**src/rtl/i2c_bus_arbiter_pkg.sv**
```systemverilog
// Purpose : shared types, widths and round-robin helper for the I2C bus arbiter.
// Contents: arbiter FSM state type, requester id type, address/data widths,
//           rr_pick() winner selection.
package i2c_bus_arbiter_pkg;

  localparam int unsigned I2C_ADDR_W = 7;
  localparam int unsigned I2C_DATA_W = 8;

  typedef enum logic [1:0] {
    ST_IDLE,
    ST_LAUNCH,
    ST_WAIT,
    ST_COMPLETE
  } state_t;

  typedef enum logic {
    REQ_A,
    REQ_B
  } req_t;

  // Winner among the active requesters; on contention the one not served last.
  // Only meaningful when at least one request is high.
  function automatic req_t rr_pick(input logic req_a, input logic req_b, input req_t last);
    if (req_a && req_b) begin
      return (last == REQ_A) ? REQ_B : REQ_A;
    end else if (req_a) begin
      return REQ_A;
    end else begin
      return REQ_B;
    end
  endfunction

endpackage

```
**src/rtl/i2c_bus_arbiter_if.sv**
```systemverilog
// Purpose : bundles the requester-side and controller-side signals of the
//           I2C bus arbiter.
// Modports: slave  - the arbiter (takes requests and controller status,
//                    drives grants/results and controller commands)
//           master - the environment (requesters A/B plus I2C_Controller)
// Signals : ReqA/B, AddrA/B, RwA/B, WrDataA/B   requester transactions
//           GrantA/B, DoneA/B, RdData, Error    requester results
//           CtrlGo, CtrlAddr, CtrlRw, CtrlWrData controller command
//           CtrlBusy, CtrlDone, CtrlRdData      controller status
interface i2c_bus_arbiter_if
  import i2c_bus_arbiter_pkg::*;
#(
  parameter int unsigned ADDR_W = I2C_ADDR_W
);

  logic                  ReqA;
  logic                  ReqB;
  logic [ADDR_W-1:0]     AddrA;
  logic [ADDR_W-1:0]     AddrB;
  logic                  RwA;
  logic                  RwB;
  logic [I2C_DATA_W-1:0] WrDataA;
  logic [I2C_DATA_W-1:0] WrDataB;
  logic                  GrantA;
  logic                  GrantB;
  logic                  DoneA;
  logic                  DoneB;
  logic [I2C_DATA_W-1:0] RdData;
  logic                  Error;
  logic                  CtrlGo;
  logic [ADDR_W-1:0]     CtrlAddr;
  logic                  CtrlRw;
  logic [I2C_DATA_W-1:0] CtrlWrData;
  logic                  CtrlBusy;
  logic                  CtrlDone;
  logic [I2C_DATA_W-1:0] CtrlRdData;

  modport slave (
    input  ReqA, ReqB, AddrA, AddrB, RwA, RwB, WrDataA, WrDataB,
    input  CtrlBusy, CtrlDone, CtrlRdData,
    output GrantA, GrantB, DoneA, DoneB, RdData, Error,
    output CtrlGo, CtrlAddr, CtrlRw, CtrlWrData
  );

  modport master (
    output ReqA, ReqB, AddrA, AddrB, RwA, RwB, WrDataA, WrDataB,
    output CtrlBusy, CtrlDone, CtrlRdData,
    input  GrantA, GrantB, DoneA, DoneB, RdData, Error,
    input  CtrlGo, CtrlAddr, CtrlRw, CtrlWrData
  );

endinterface

```
**src/rtl/i2c_bus_arbiter_timeout_counter.sv**
```systemverilog
// Purpose : saturating cycle counter bounding how long the arbiter waits for
//           the I2C controller.
// Ports   : clock      in  system clock
//           Reset      in  asynchronous active-low reset
//           i_clear    in  restart count from zero (wins over enable)
//           i_enable   in  count one cycle
//           o_terminal out count has reached TIMEOUT_CYCLES-1 (holds there)
module i2c_timeout_counter #(
  parameter int unsigned TIMEOUT_CYCLES = 4096
) (
  input  logic clock,
  input  logic Reset,
  input  logic i_clear,
  input  logic i_enable,
  output logic o_terminal
);

  localparam int unsigned      CNT_W = (TIMEOUT_CYCLES > 1) ? $clog2(TIMEOUT_CYCLES) : 1;
  localparam logic [CNT_W-1:0] TERM  = CNT_W'(TIMEOUT_CYCLES - 1);

  logic [CNT_W-1:0] r_count;

  assign o_terminal = (r_count == TERM);

  always_ff @(posedge clock or negedge Reset) begin
    if (!Reset) begin
      r_count <= '0;
    end else if (i_clear) begin
      r_count <= '0;
    end else if (i_enable && !o_terminal) begin
      r_count <= r_count + 1'b1;
    end
  end

endmodule

```
**src/rtl/i2c_bus_arbiter.sv**
```systemverilog
// Purpose : shares one I2C_Controller between requester A (config loader) and
//           requester B (sensor poller). Round-robin grant, latches the
//           winner's transaction, pulses CtrlGo once, waits for CtrlDone or a
//           timeout and returns RdData/Error with a one-cycle Done pulse.
// Ports   : clock  in  system clock, rising edge
//           Reset  in  asynchronous active-low reset
//           arb    slave modport of i2c_bus_arbiter_if (requests, grants,
//                  results and the controller command/status handshake)
// All interface outputs come straight from registers.
module i2c_bus_arbiter
  import i2c_bus_arbiter_pkg::*;
#(
  parameter int unsigned TIMEOUT_CYCLES = 4096,
  parameter int unsigned ADDR_W         = I2C_ADDR_W
) (
  input  logic            clock,
  input  logic            Reset,
  i2c_bus_arbiter_if.slave arb
);

  state_t                r_state,     w_state_nxt;
  req_t                  r_winner,    w_winner_nxt;
  req_t                  r_last,      w_last_nxt;
  req_t                  w_pick;
  logic                  r_grant_a,   w_grant_a_nxt;
  logic                  r_grant_b,   w_grant_b_nxt;
  logic                  r_done_a,    w_done_a_nxt;
  logic                  r_done_b,    w_done_b_nxt;
  logic [I2C_DATA_W-1:0] r_rd_data,   w_rd_data_nxt;
  logic                  r_error,     w_error_nxt;
  logic                  r_ctrl_go,   w_ctrl_go_nxt;
  logic [ADDR_W-1:0]     r_ctrl_addr, w_ctrl_addr_nxt;
  logic                  r_ctrl_rw,   w_ctrl_rw_nxt;
  logic [I2C_DATA_W-1:0] r_ctrl_wr,   w_ctrl_wr_nxt;
  logic                  w_tmr_clear;
  logic                  w_tmr_enable;
  logic                  w_tmr_terminal;

  i2c_timeout_counter #(
    .TIMEOUT_CYCLES(TIMEOUT_CYCLES)
  ) u_timeout (
    .clock      (clock),
    .Reset      (Reset),
    .i_clear    (w_tmr_clear),
    .i_enable   (w_tmr_enable),
    .o_terminal (w_tmr_terminal)
  );

  assign arb.GrantA     = r_grant_a;
  assign arb.GrantB     = r_grant_b;
  assign arb.DoneA      = r_done_a;
  assign arb.DoneB      = r_done_b;
  assign arb.RdData     = r_rd_data;
  assign arb.Error      = r_error;
  assign arb.CtrlGo     = r_ctrl_go;
  assign arb.CtrlAddr   = r_ctrl_addr;
  assign arb.CtrlRw     = r_ctrl_rw;
  assign arb.CtrlWrData = r_ctrl_wr;

  always_ff @(posedge clock or negedge Reset) begin
    if (!Reset) begin
      r_state     <= ST_IDLE;
      r_winner    <= REQ_A;
      r_last      <= REQ_B;   // A wins the first contention after reset
      r_grant_a   <= 1'b0;
      r_grant_b   <= 1'b0;
      r_done_a    <= 1'b0;
      r_done_b    <= 1'b0;
      r_rd_data   <= '0;
      r_error     <= 1'b0;
      r_ctrl_go   <= 1'b0;
      r_ctrl_addr <= '0;
      r_ctrl_rw   <= 1'b0;
      r_ctrl_wr   <= '0;
    end else begin
      r_state     <= w_state_nxt;
      r_winner    <= w_winner_nxt;
      r_last      <= w_last_nxt;
      r_grant_a   <= w_grant_a_nxt;
      r_grant_b   <= w_grant_b_nxt;
      r_done_a    <= w_done_a_nxt;
      r_done_b    <= w_done_b_nxt;
      r_rd_data   <= w_rd_data_nxt;
      r_error     <= w_error_nxt;
      r_ctrl_go   <= w_ctrl_go_nxt;
      r_ctrl_addr <= w_ctrl_addr_nxt;
      r_ctrl_rw   <= w_ctrl_rw_nxt;
      r_ctrl_wr   <= w_ctrl_wr_nxt;
    end
  end

  // Next-state and next-output logic. Done/RdData/Error are loaded on the
  // edge that enters COMPLETE so the Done pulse occupies the COMPLETE cycle.
  always_comb begin
    w_state_nxt     = r_state;
    w_winner_nxt    = r_winner;
    w_last_nxt      = r_last;
    w_grant_a_nxt   = r_grant_a;
    w_grant_b_nxt   = r_grant_b;
    w_done_a_nxt    = 1'b0;
    w_done_b_nxt    = 1'b0;
    w_rd_data_nxt   = r_rd_data;
    w_error_nxt     = r_error;
    w_ctrl_go_nxt   = 1'b0;
    w_ctrl_addr_nxt = r_ctrl_addr;
    w_ctrl_rw_nxt   = r_ctrl_rw;
    w_ctrl_wr_nxt   = r_ctrl_wr;
    w_tmr_clear     = 1'b0;
    w_tmr_enable    = 1'b0;
    w_pick          = rr_pick(arb.ReqA, arb.ReqB, r_last);

    case (r_state)
      ST_IDLE: begin
        if (arb.ReqA || arb.ReqB) begin
          w_winner_nxt = w_pick;
          w_state_nxt  = ST_LAUNCH;
          if (w_pick == REQ_A) begin
            w_grant_a_nxt   = 1'b1;
            w_ctrl_addr_nxt = arb.AddrA;
            w_ctrl_rw_nxt   = arb.RwA;
            w_ctrl_wr_nxt   = arb.WrDataA;
          end else begin
            w_grant_b_nxt   = 1'b1;
            w_ctrl_addr_nxt = arb.AddrB;
            w_ctrl_rw_nxt   = arb.RwB;
            w_ctrl_wr_nxt   = arb.WrDataB;
          end
        end
      end

      ST_LAUNCH: begin
        if (!arb.CtrlBusy) begin
          w_ctrl_go_nxt = 1'b1;
          w_tmr_clear   = 1'b1;
          w_state_nxt   = ST_WAIT;
        end
      end

      ST_WAIT: begin
        w_tmr_enable = 1'b1;
        // CtrlDone is tested first so it wins a same-cycle timeout.
        if (arb.CtrlDone || w_tmr_terminal) begin
          w_state_nxt   = ST_COMPLETE;
          w_rd_data_nxt = arb.CtrlDone ? arb.CtrlRdData : '0;
          w_error_nxt   = !arb.CtrlDone;
          if (r_winner == REQ_A) begin
            w_done_a_nxt = 1'b1;
          end else begin
            w_done_b_nxt = 1'b1;
          end
        end
      end

      ST_COMPLETE: begin
        w_grant_a_nxt = 1'b0;
        w_grant_b_nxt = 1'b0;
        w_last_nxt    = r_winner;
        w_state_nxt   = ST_IDLE;
      end

      default: begin
        w_state_nxt = ST_IDLE;
      end
    endcase
  end

endmodule

```
**src/flat_wrapper.sv**
```systemverilog
// flat-port wrapper written by rule: the top's interface ports become plain ports
module i2c_bus_arbiter_flat import i2c_bus_arbiter_pkg::*;
#(
  parameter int unsigned TIMEOUT_CYCLES = 4096,
  parameter int unsigned ADDR_W         = I2C_ADDR_W
)
  (clock, Reset, arb_ReqA, arb_ReqB, arb_AddrA, arb_AddrB, arb_RwA, arb_RwB, arb_WrDataA, arb_WrDataB, arb_CtrlBusy, arb_CtrlDone, arb_CtrlRdData, arb_GrantA, arb_GrantB, arb_DoneA, arb_DoneB, arb_RdData, arb_Error, arb_CtrlGo, arb_CtrlAddr, arb_CtrlRw, arb_CtrlWrData);
  i2c_bus_arbiter_if #(.ADDR_W(ADDR_W)) arb_i ();
  input  logic clock;
  input  logic Reset;
  input wire logic [$bits(arb_i.ReqA)-1:0] arb_ReqA;
  input wire logic [$bits(arb_i.ReqB)-1:0] arb_ReqB;
  input wire logic [$bits(arb_i.AddrA)-1:0] arb_AddrA;
  input wire logic [$bits(arb_i.AddrB)-1:0] arb_AddrB;
  input wire logic [$bits(arb_i.RwA)-1:0] arb_RwA;
  input wire logic [$bits(arb_i.RwB)-1:0] arb_RwB;
  input wire logic [$bits(arb_i.WrDataA)-1:0] arb_WrDataA;
  input wire logic [$bits(arb_i.WrDataB)-1:0] arb_WrDataB;
  input wire logic [$bits(arb_i.CtrlBusy)-1:0] arb_CtrlBusy;
  input wire logic [$bits(arb_i.CtrlDone)-1:0] arb_CtrlDone;
  input wire logic [$bits(arb_i.CtrlRdData)-1:0] arb_CtrlRdData;
  output wire logic [$bits(arb_i.GrantA)-1:0] arb_GrantA;
  output wire logic [$bits(arb_i.GrantB)-1:0] arb_GrantB;
  output wire logic [$bits(arb_i.DoneA)-1:0] arb_DoneA;
  output wire logic [$bits(arb_i.DoneB)-1:0] arb_DoneB;
  output wire logic [$bits(arb_i.RdData)-1:0] arb_RdData;
  output wire logic [$bits(arb_i.Error)-1:0] arb_Error;
  output wire logic [$bits(arb_i.CtrlGo)-1:0] arb_CtrlGo;
  output wire logic [$bits(arb_i.CtrlAddr)-1:0] arb_CtrlAddr;
  output wire logic [$bits(arb_i.CtrlRw)-1:0] arb_CtrlRw;
  output wire logic [$bits(arb_i.CtrlWrData)-1:0] arb_CtrlWrData;
  assign arb_i.ReqA = arb_ReqA;
  assign arb_i.ReqB = arb_ReqB;
  assign arb_i.AddrA = arb_AddrA;
  assign arb_i.AddrB = arb_AddrB;
  assign arb_i.RwA = arb_RwA;
  assign arb_i.RwB = arb_RwB;
  assign arb_i.WrDataA = arb_WrDataA;
  assign arb_i.WrDataB = arb_WrDataB;
  assign arb_i.CtrlBusy = arb_CtrlBusy;
  assign arb_i.CtrlDone = arb_CtrlDone;
  assign arb_i.CtrlRdData = arb_CtrlRdData;
  assign arb_GrantA = arb_i.GrantA;
  assign arb_GrantB = arb_i.GrantB;
  assign arb_DoneA = arb_i.DoneA;
  assign arb_DoneB = arb_i.DoneB;
  assign arb_RdData = arb_i.RdData;
  assign arb_Error = arb_i.Error;
  assign arb_CtrlGo = arb_i.CtrlGo;
  assign arb_CtrlAddr = arb_i.CtrlAddr;
  assign arb_CtrlRw = arb_i.CtrlRw;
  assign arb_CtrlWrData = arb_i.CtrlWrData;
  i2c_bus_arbiter #(.TIMEOUT_CYCLES(TIMEOUT_CYCLES), .ADDR_W(ADDR_W)) u_core (.clock(clock), .Reset(Reset), .arb(arb_i));
endmodule
```
**config.mk**
```make
export PLATFORM = ihp-sg13g2
export DESIGN_NAME = i2c_bus_arbiter_flat
export DESIGN_NICKNAME = d
export VERILOG_FILES = /design/src/rtl/i2c_bus_arbiter_pkg.sv /design/src/rtl/i2c_bus_arbiter_if.sv /design/src/rtl/i2c_bus_arbiter_timeout_counter.sv /design/src/rtl/i2c_bus_arbiter.sv /design/src/flat_wrapper.sv
export SDC_FILE = /design/constraint.sdc
export NUM_CORES = 1
export LEC_CHECK = 0
export BUFFER_PORTS_ARGS = -buffer_cell sg13g2_buf_2
export CELL_PAD_IN_SITES_DETAIL_PLACEMENT = 1
export CELL_PAD_IN_SITES_GLOBAL_PLACEMENT = 2
export CORE_ASPECT_RATIO = 0.6
export CORE_MARGIN = 20
export CORE_UTILIZATION = 30
export CTS_BUF_LIST = sg13g2_buf_16
export CTS_CLUSTER_DIAMETER = 150
export DETAILED_ROUTE_END_ITERATION = 16
export PLACE_DENSITY = 0.69
export SETUP_SLACK_MARGIN = 0.4
export SYNTH_ARGS = -nofsm -noshare
export SYNTH_HDL_FRONTEND = slang
export SYNTH_SLANG_ARGS = --single-unit
```
**constraint.sdc**
```tcl
create_clock -name clock -period 2.8 [get_ports clock]
set_input_delay 0.84 -clock clock [delete_from_list [all_inputs] [get_ports clock]]
set_output_delay 0.84 -clock clock [all_outputs]
set_load 0.02 [all_outputs]
```
Yosys cells after proc, flatten, opt, wreduce, memory -nomap -nowiden
Cells that the tools add are included.
- $add $sub $neg: 1
- eq/ne operators: 9
- muxes and demuxes: 28
- reductions and logical operators: 14
- operators by type and width (cell ; count):
    $mux 12 ; 2
    $mux 1 ; 17
    $mux 8 ; 2
    $add 12x1->12 const B ; 1
    $eq 12x12->1 const B ; 1
    $reduce_and 3->1 ; 3
    $pmux 2 s4 ; 1
    $mux 7 ; 1
    $mux 2 ; 3
    $ne 2x1->1 const B ; 3
    $eq 2x2->1 const B ; 2
    $ne 2x2->1 const B ; 2
    $pmux 1 s2 ; 2
    $reduce_and 2->1 ; 2
    $reduce_bool 2->1 ; 2
    $eq 2x1->1 const B ; 1
    $logic_and 1x1->1 ; 2
    $logic_not 1->1 ; 2
    $logic_not 2->1 ; 1
    $logic_or 1x1->1 ; 2
- register bits: 46
- bits of input ports: 46

Longest topological paths before layout
Gate-level depths: netlist of the first run.
- depth in word-level cells: 5
- depth in mapped cells: 6
- depth with buffers taken out: 5

Modules after synthesis
A second synthesis of the first run with hierarchy kept.
- cells, all modules: 250
- area, all modules: 4183.4 µm²
- by module, submodules not included (module ; instances ; cells each ; area an instance (µm²) ; sequential area each (µm²)):
    i2c_bus_arbiter ; 1 ; 182 ; 3045.7 ; 1665.6
    i2c_timeout_counter ; 1 ; 68 ; 1137.6 ; 587.9

Worst setup path after synthesis of the first run
Ideal clock, no wire load.
- kind: input -> register
- start point: in arb_ReqA
- end point: reg u_core.r_ctrl_addr[0], in the netlist u_core.arb.CtrlAddr[0]
- library setup time: 0.122 ns
- arrival time: 1.496 ns
- setup slack: 1.182 ns
- stages on the path: 6
- buffers on the path: 2
- cells stage by stage: inv_1 a21oi_1 buf_2 buf_2 mux2_1 mux2_1
- word-level cells in the longest chain between the ends: 3
- elaborated cells between the ends (all ways): 6
- classes of those cells: mux (3); reduce/logical (3)
- RTL lines (element ; line ; text):
    start, declared ; flat_wrapper.sv:11 ; input wire logic [$bits(arb_i.ReqA)-1:0] arb_ReqA;
    $mux 1 / $logic_and 1x1->1 (equally long branches) ; i2c_bus_arbiter_pkg.sv:26, i2c_bus_arbiter_pkg.sv:24 ;
    $mux 1 ; i2c_bus_arbiter_pkg.sv:24 ; if (req_a && req_b) begin
    $mux 7 ; i2c_bus_arbiter.sv:117 ; if (w_pick == REQ_A) begin
    end signal, assigned ; i2c_bus_arbiter.sv:86 ; r_ctrl_addr <= w_ctrl_addr_nxt;
    end, declared ; i2c_bus_arbiter.sv:32 ; logic [ADDR_W-1:0] r_ctrl_addr, w_ctrl_addr_nxt;
Several ways; a longest one is shown, not always the timed one.
A chain may end at the register's enable or synchronous reset.

Final worst setup path of the first run
- start point: in arb_ReqB
- end point: reg u_core.r_ctrl_wr[1], in the netlist u_core.arb.CtrlWrData[1]
- word-level cells in the longest chain between the ends: 3
- elaborated cells between the ends (all ways): 5
- classes of those cells: mux (2); reduce/logical (3)
- RTL lines (element ; line ; text):
    start, declared ; flat_wrapper.sv:12 ; input wire logic [$bits(arb_i.ReqB)-1:0] arb_ReqB;
    $logic_and 1x1->1 ; i2c_bus_arbiter_pkg.sv:24 ;
    $mux 1 ; i2c_bus_arbiter_pkg.sv:24 ;
    $mux 8 ; i2c_bus_arbiter.sv:117 ;
    end signal, assigned ; i2c_bus_arbiter.sv:88 ; r_ctrl_wr <= w_ctrl_wr_nxt;
    end, declared ; i2c_bus_arbiter.sv:34 ; logic [I2C_DATA_W-1:0] r_ctrl_wr, w_ctrl_wr_nxt;
Several ways; a longest one is shown, not always the timed one.

==> results.toml, run 1 <==
[outcome]
outcome = "completed"

[global_route]
grt_overflow_total = 0
grt_pass1_wl_um = 12770
antenna_found_initial = 0
grt_pass1_vias = 1923
grt_max_degree = 9
grt_use_total = 0.04918

[cts]
cts_tree = "built"
cts_resized = 0
htreeDepth = 3
path_clk_slew_ns = 0.02
max-clock-path-buffers = 2
hold_buffers = 0
clock-root-buffer = "buf_16"
clock_latency_ns = 0.16
cts_setup_buffers = 0
numClockSinks = 46
cts_buffers = 9

[flow_run]
drv_cap = 0

[setup_path]
r2r-end = "u_core.arb.RdData[7]"
path_depth = 4
max_stage_delay_ns = 0.42
crit_type = "in -> reg"
crit_end = "u_core.arb.CtrlWrData[1]"
path_cells = "buf_2 > o21ai_1 > buf_1 > mux2_1"
cp.arrival_ns = 1.85
r2r_start = "u_core.u_timeout.r_count[9]"
crit_required_ns = 2.84
path_delay_family = "compound AO/OA/AOI/OAI gates"
crit_fanout = 8
crit_slowest_cell = "o21ai_1"
worstSetupStartpoint = "arb_ReqB"
reg2reg_slack_ns = 1.40
cp-start-kind = "input pin"
critPathBufInv = 2
cp-end-kind = "flip-flop"
reg2reg_depth = 5

[synth]
ys.flop_type = "dfrbpq_1"
synth_top_cell_area_share = 0.5796
syn_area_per_cell_um2 = 20.57
ys_seq_area_frac = 0.5796
netlist_area_mm2 = 0.003888
synthTopCellsByArea = "dfrbpq_1, mux2_1, a21o_1"
synth_top_cell_by_area = "dfrbpq_1"
synthTopCellsByCount = "dfrbpq_1, mux2_1, a21oi_1"
synth.area.mux_share = 0.1587
synth_comb_area_leader = "multiplexers"
synth_compound_gate_area_share = 0.08493
synth_xor_area_frac = 0
synth.distinct_cells = 22
ys_ff_latch = 46
syn_nets = 235
synthSimpleGateAreaFrac = 0.1521
netlist_instances = 189
yosys_warnings = 1
synth.most_common_cell = "dfrbpq_1"

[floorplanning]
die_h_um = 128.2
dieWidth_um = 187.0
rows = 22
core_mm2 = 0.01217
initial_core_util = 0.3194
io_pins = 76
tap_cells = 0
die_area_mm2 = 0.02397

[placement]
io_buffers = 75
place_hpwl_um = 6941
gp_congestion = 0.5062

[route]
dr_wl_metal3_um = 4919
drc_errors = 0
drt_iter0_markers = 60
wl_metal2_um = 3647
wl_per_cell_um = 30.53
firstDrtPassIters = 4
metal4_length_um = 72
wirelength_um = 8639
antenna_left = 0
vias_per_cell = 5.894
highest_layer = "Metal4"
vias = 1668

[pwr]
leakagePower_nw = 456.1
totalPowerFinal_w = 0.002605
p_per_area_mw_per_mm2 = 516.9
peakVddDrop_uv = 8271

[sta]
max_freq_mhz = 552.3
setup_violations = 0
finClkSkew_ns = 0.002522
worst_pin_slew_ns = 0.5163
hold_violations = 0
rsz0062_at_grt = "false"
fin_crit_ns = 1.811
fin_crit_sh = 0.6467
setup-tns-final_ns = 0
drv_fanout = 0
max_slew_margin = 0.7941
slew_viol_final = 0

[min_path]
holdCritPathClass = "reg -> reg"

[final_layout]
area_growth_pct = 29.63
seq_area_mm2 = 0.002253
multi_input_area_mm2 = 0.001539
finalNetCount = 329
n_fill_cell = 817
antennaDiodeCount = 0
drive_gt1_frac = 0.3110
==> report_power, final <==
group          internal (W)  switching [W]  total, W
clock              0.000469       0.000202  0.000671
combinational      0.000310       0.000312  0.000622
sequential          0.00122      0.0000932   0.00131
==> cells in the final DEF (no fill, tap or decap) <==
cell type / Yosys / layout
buf_16: 0 / 9
nor3_1: 11 / 11
a21oi_1: 14 / 14
and4_1: 2 / 2
nand3_1: 2 / 2
nor2_1: 13 / 13
nor2b_1: 3 / 3
or2_1: 2 / 2
buf_4: 1 / 1
nand4_1: 3 / 3
buf_2: 3 / 75
or3_1: 2 / 2
and2_1: 10 / 10
buf_1: 3 / 14
inv_1: 6 / 8
nand2b_1: 3 / 3
mux2_1: 34 / 34
a21o_1: 11 / 11
dfrbpq_1: 46 / 46
nor4_2: 2 / 2
nand2_1: 10 / 10
o21ai_1: 7 / 7
nor2b_2: 1 / 1
==> cell families (layout without fill, tap and decap cells) <==
family                 Yosys count  after routing
and+or+nand+nor                 64             64
DFF                             46             46
muxes                           34             34
buffers and inverters           13            107
AOI/OAI and AO/OA               32             32
==> final cells by class <==
cell class | instances | area share
clock buffer | 9 | 0.08099
clock inverter | 2 | 0.002160
inverter | 6 | 0.006479
multi-input combinational | 130 | 0.3053
sequential | 46 | 0.4471
timing repair buffer | 90 | 0.1580
==> worst register-to-register path, stage by stage (launching register included) <==
cell	delay, ns
dfrbpq_1	0.22
nand3_1	0.27
nor4_2	0.26
o21ai_1	0.23
buf_1	0.17
a21o_1	0.13
==> layer usage <==
| metal | global-route usage | up-vias |
|---|---|---|
| Metal5 | 0 | - |
| Metal4 | 0 | 0 |
| Metal3 | 0.09981 | 7 |
| Metal2 | 0.09566 | 772 |
| Metal1 | - | 889 |
==> state kept, by name (all words and copies together) (netlist names) <==
name	count
u_core.arb.CtrlWrData	8
u_core.r_last	1
u_core.r_winner	1
u_core.arb.DoneA	1
u_core.u_timeout.r_count	12
u_core.arb.Error	1
u_core.r_state	2
u_core.arb.GrantB	1
u_core.arb.CtrlGo	1
u_core.arb.DoneB	1
u_core.arb.GrantA	1
u_core.arb.CtrlAddr	7
u_core.arb.RdData	8
u_core.arb.CtrlRw	1
==> through the flow <==
stage	hold slack [ns]	cell area, um2	utilization	instances	setup slack (ns)
after global placement	0.2887	4621	0.3796	272	0.8823
after detailed placement	0.2833	4621	0.3796	272	0.8310
after floorplan	0.2552	3888	-	189	1.182
after CTS	0.2960	5040	0.4140	283	1.012
final	0.2928	5040	0.4140	283	0.9893
after global routing	0.3173	5040	0.4140	283	0.9472
==> worst min path at each step <==
| stage | cells past startpoint | start | end | slack [ns] |
|---|---|---|---|---|
| final | 2 | u_core.u_timeout.r_count[11] | u_core.u_timeout.r_count[11] | 0.29 |
| after global routing | 1 | u_core.r_winner | u_core.arb.DoneA | 0.32 |
| after CTS | 2 | u_core.r_last | u_core.r_last | 0.30 |
| after detailed placement | 1 | u_core.r_winner | u_core.arb.DoneA | 0.28 |
| after global placement | 2 | u_core.r_last | u_core.r_last | 0.29 |
| after floorplan | 1 | u_core.r_winner | u_core.arb.DoneA | 0.26 |
(Power assumes the default switching activity.)
==> run 2, diff against run 1 <==
Settings changed: ABC_AREA set to 1, PLACE_DENSITY 0.69 to 0.73.
Clock period 2.8 ns to 1.8 ns, I/O delays scaled along.
==> results.toml, run 2 <==
[synth]
synthTopCellsByCount = "nand2_1, dfrbpq_1, o21ai_1"
ys_seq_area_frac = 0.5557
netlist_instances = 261
synth_top_cell_by_area = "dfrbpq_1"
ys.flop_type = "dfrbpq_1"
syn_nets = 307
ys_ff_latch = 46
netlist_area_mm2 = 0.004055
synthTopCellsByArea = "dfrbpq_1, nand2_1, o21ai_1"
synth_top_cell_area_share = 0.5557
syn_area_per_cell_um2 = 15.54
synth.most_common_cell = "nand2_1"
yosys_warnings = 1
synth.distinct_cells = 21

[global_route]
grt_use_total = 0.05389
antenna_found_initial = 0
grt_overflow_total = 0
grt_max_degree = 9
grt_pass1_vias = 2345
grt_pass1_wl_um = 15230

[cts]
max-clock-path-buffers = 2
path_clk_slew_ns = 0.02
clock-root-buffer = "buf_16"
cts_tree = "built"
htreeDepth = 3
numClockSinks = 46
cts_buffers = 9
clock_latency_ns = 0.16

[final_layout]
drive_gt1_frac = 0.3298
largest-register = "u_core.u_timeout.r_count"
finalNetCount = 425
area_growth_pct = 35.97
largest_reg_flops = 12
fin_cells = 379
final_cell_mix = "buf_2, dfrbpq_1, buf_1, o21ai_1, nand2_1"
final_common_cell = "buf_2"
fin_area_mm2 = 0.005514
antennaDiodeCount = 0

[floorplanning]
die_area_mm2 = 0.02472
die_h_um = 130.1
tap_cells = 0
core_mm2 = 0.01302
rows = 23
dieWidth_um = 190.1
initial_core_util = 0.3115
io_pins = 76

[setup_path]
path_depth = 13
crit_required_ns = 1.84
crit_fanout = 4
crit_slowest_cell = "dfrbpq_2"
cp.arrival_ns = 1.40
max_stage_delay_ns = 0.20
path_cells = "nand2_2 > nor2b_2 > nand4_1 > nor3_2 > buf_1 > buf_1 > buf_2 > nand2_2 > inv_1 > nor2_1 > nor3_2 > nand2_2 > nand2_2"
critPathBufInv = 4
crit_top_cell = "nand2_2"
crit_type = "reg -> reg"
cp-end-kind = "flip-flop"
cp-start-kind = "flip-flop"
path_delay_family = "simple AND/OR/NAND/NOR gates"
reg2reg_depth = 13

[pwr]
totalPowerFinal_w = 0.004533
p_per_area_mw_per_mm2 = 822.2
power_switching_w = 0.001239
seqPwrFrac = 0.483
swShare = 0.2732
leakagePower_nw = 473.0
combPwrFrac = 0.285
power_frac_clock = 0.231
power.internal_w = 0.003294
peakVddDrop_uv = 5116

[sta]
finClkSkew_ns = 0.002148
hold_violations = 0
max_freq_mhz = 737.2
setup_violations = 0
setup-tns-final_ns = 0
fin_crit_ns = 1.356
max_slew_margin = 0.9052
fin_crit_sh = 0.7536
rsz0062_at_grt = "true"
drv_fanout = 0
worst_pin_slew_ns = 0.2376
slew_viol_final = 0

[route]
firstDrtPassIters = 3
vias_per_cell = 5.557
drc_errors = 0
vias = 2106
drt_iter0_markers = 59
antenna_left = 0
wirelength_um = 9915
wl_per_cell_um = 26.16

[placement]
place_hpwl_um = 7601
io_buffers = 75
place_inst = 350
gp_congestion = 0.5422
placed_cell_area_mm2 = 0.004815

[min_path]
holdCritPathClass = "reg -> reg"
hold_depth = 1

[flow_run]
drv_cap = 0

[outcome]
outcome = "completed"
## run 2: changes by cell type after synthesis, sizes merged, moves of 7 or more
cell and change:
and2 -8, nand2 +46, mux2 -34, buf +7
a21o -11, nand3 +18, o21ai +28, nand2b +13
inv +10
## run 2: path summary, 6_finish.rpt
check	endpoint	startpoint	slack [ns]
min in group asynchronous	u_core.arb.CtrlWrData[6]	Reset	0.58
max in group asynchronous	u_core.arb.RdData[5]	Reset	0.76
max reg2reg	u_core.u_timeout.r_count[10]	u_core.u_timeout.r_count[1]	0.44
min reg2reg	u_core.arb.DoneA	u_core.r_winner	0.27
max	u_core.u_timeout.r_count[10]	u_core.u_timeout.r_count[1]	0.44
min	u_core.arb.DoneA	u_core.r_winner	0.27
## run 2: area by class of cell
cell class / count / area, um2
Clock buffer: 9 / 408.2
Clock inverter: 2 / 10.89
Fill cell: 918 / 7506
Inverter: 16 / 87.09
Multi-Input combinational cell: 185 / 1669
Sequential cell: 46 / 2263
Timing Repair Buffer: 121 / 1076
## run 2: power groups by stage
stage / combinational [W] / sequential, W / clock (W)
detailed placement: 0.00118 / 0.00220 / 0
global route: 0.00144 / 0.00223 / 0.00110
CTS: 0.00120 / 0.00219 / 0.00107
finish: 0.00129 / 0.00219 / 0.00105
floorplan: 0.000567 / 0.00233 / 0
global placement: 0.00117 / 0.00220 / 0
## run 2: stage by stage
step	setup WS, ns	util	hold WS [ns]
after floorplan	0.4281	-	0.2464
after global placement	0.2236	0.3698	0.2610
after global routing	0.3519	0.4235	0.2819
final	0.4436	0.4235	0.2663
after detailed placement	0.1136	0.3698	0.2637
after CTS	0.4191	0.4077	0.2728
## run 2: metal layers
metal   vias to the layer above  GRT usage  routed length [um]
Metal5                        -          0                   0
Metal4                        0          0                   4
Metal3                        2    0.09359                4747
Metal2                      969     0.1253                5163
Metal1                     1135          -                   -
## run 2: kinds of logic (layout without fill, tap and decap cells)
group	Yosys count	in the layout	share of synthesized area
AND/OR/NAND/NOR	130	130	0.2676
AO/OA/AOI/OAI	54	54	0.1208
flip-flops	46	46	0.5557
buffers and inverters	30	148	0.05235
XOR/XNOR	1	1	0.003579
## run 2: repair_timing
item | in CTS | in global routing
hold buffers | 0 | 0
pin swaps | 2 | 4
gates resized for setup | 4 | 31
setup buffers | 8 | 10
endpoints found under the setup margin | 23 | 19
==> run 3, diff against run 2 <==
Clock period 1.8 ns to 1.25 ns, I/O delays scaled along.
==> results.toml, run 3 (synthesized netlist as in run 2, its figures left out) <==
[global_route]
antenna_found_initial = 0
grt_use_total = 0.05865
grt_overflow_total = 0
grt_pass1_wl_um = 16690
grt_pass1_vias = 2470
grt_max_degree = 9

[sta]
rsz0062_at_grt = "true"
fin_crit_ns = 1.270
holdWs_ns = 0.2854
fin_crit_sh = 1.016
setup-tns-final_ns = -0.06147
max_freq_mhz = 787.6
setup_violations = 7
finalWorstSetupSlack_ns = -0.01973
worst_pin_slew_ns = 0.2381
hold_violations = 0
max_slew_margin = 0.9050
slew_viol_final = 0
drv_fanout = 0
finClkSkew_ns = 0.003205

[setup_path]
crit_fanout = 6
crit_required_ns = 1.29
r2r_start = "u_core.u_timeout.r_count[0]"
cp-start-kind = "flip-flop"
worstSetupStartpoint = "u_core.u_timeout.r_count[0]"
reg2reg_slack_ns = -0.02
cp.arrival_ns = 1.31
cp-end-kind = "flip-flop"
crit_end = "u_core.u_timeout.r_count[7]"
crit_type = "reg -> reg"
r2r-end = "u_core.u_timeout.r_count[7]"
reg2reg_depth = 11

[floorplanning]
rows = 23
core_mm2 = 0.01302
dieWidth_um = 190.1
initial_core_util = 0.3115
die_h_um = 130.1
io_pins = 76
tap_cells = 0
die_area_mm2 = 0.02472

[final_layout]
largest_reg_flops = 12
area_growth_pct = 55.21
final_cell_mix = "buf_2, nand2_2, o21ai_1, buf_8, buf_1"
utilization = 0.4834
fin_area_mm2 = 0.006294
seq_area_mm2 = 0.002301
fin_cells = 391
n_fill_cell = 873
finalNetCount = 432
largest-register = "u_core.u_timeout.r_count"
drive_gt1_frac = 0.4783
final_common_cell = "buf_2"
antennaDiodeCount = 0
multi_input_area_mm2 = 0.001744

[pwr]
p_per_area_mw_per_mm2 = 1195
peakVddDrop_uv = 11110
leakagePower_nw = 445.8

[cts]
cts_buffers = 9
hold_buffers = 0
numClockSinks = 46
clock-root-buffer = "buf_16"
path_clk_slew_ns = 0.02
max-clock-path-buffers = 2
htreeDepth = 3
cts_tree = "built"
clock_latency_ns = 0.16

[placement]
place_hpwl_um = 8058
io_buffers = 75
placed_cell_area_mm2 = 0.005008
gp_congestion = 0.5462
place_inst = 363

[route]
vias_per_cell = 5.473
firstDrtPassIters = 4
antenna_left = 0
vias = 2140
drc_errors = 0
drt_iter0_markers = 85
wirelength_um = 10910
wl_per_cell_um = 27.90

[flow_run]
drv_cap = 0

[outcome]
violations = "negative setup slack"
outcome = "finished, violations left"

[min_path]
holdCritPathClass = "reg -> reg"
-- run 3: through the flow --
| stage | setup slack [ns] | total power [W] |
|---|---|---|
| after floorplan | -0.008443 | 0.004347 |
| after global placement | 0.03896 | 0.004969 |
| after detailed placement | 0.008874 | 0.004989 |
| after CTS | 0.01463 | 0.007084 |
| after global routing | -0.1315 | 0.007885 |
| final | -0.01973 | 0.007519 |
-- run 3: worst max-delay path, stage by stage (launching register included) --
cell      delay, ns
dfrbpq_2       0.18
nand2_2        0.05
nor2b_2        0.06
nand4_1        0.17
nor3_2         0.13
nand4_1        0.12
buf_4          0.11
nand2_2        0.06
nand2_2        0.09
buf_8          0.11
nand2_2        0.03
nand2_2        0.04
-- run 3: timing repair --
| action | 4_1_cts | 5_1_grt |
|---|---|---|
| endpoints found under the setup margin | 44 | 59 |
| gates cloned | 0 | 0 |
| gates resized for setup | 70 | 48 |
| pin swaps | 4 | 5 |
| setup buffers | 9 | 3 |
-- run 3: cell type report --
class / count / area share
Clock buffer: 9 / 0.06486
Clock inverter: 7 / 0.006054
Inverter: 16 / 0.01441
Multi-Input combinational cell: 185 / 0.2770
Sequential cell: 46 / 0.3655
Timing Repair Buffer: 128 / 0.2721
-- run 3: per-layer routing --
layer / track usage / wire length, um
Metal2: 0.1353 / 5798
Metal3: 0.1026 / 4990
Metal4: 0 / 118
Metal5: 0 / 0
-- run 3: where the power goes --
group | total, W | internal, W | switching [W]
combinational | 0.00266 | 0.00148 | 0.00118
clock | 0.00154 | 0.00106 | 0.000479
sequential | 0.00331 | 0.00297 | 0.000342
total | 0.00752 | 0.00552 | 0.00200
-- run 3: worst min path at each step --
| stage | start | to | slack [ns] | cells after the start |
|---|---|---|---|---|
| floorplan | u_core.r_winner | u_core.arb.DoneA | 0.25 | 1 |
| global placement | u_core.arb.CtrlRw | u_core.arb.CtrlRw | 0.28 | 2 |
| detailed placement | u_core.arb.RdData[0] | u_core.arb.RdData[0] | 0.28 | 2 |
| CTS | u_core.arb.CtrlRw | u_core.arb.CtrlRw | 0.29 | 2 |
| global route | u_core.arb.RdData[0] | u_core.arb.RdData[0] | 0.31 | 2 |
| finish | u_core.u_timeout.r_count[11] | u_core.u_timeout.r_count[11] | 0.29 | 2 |
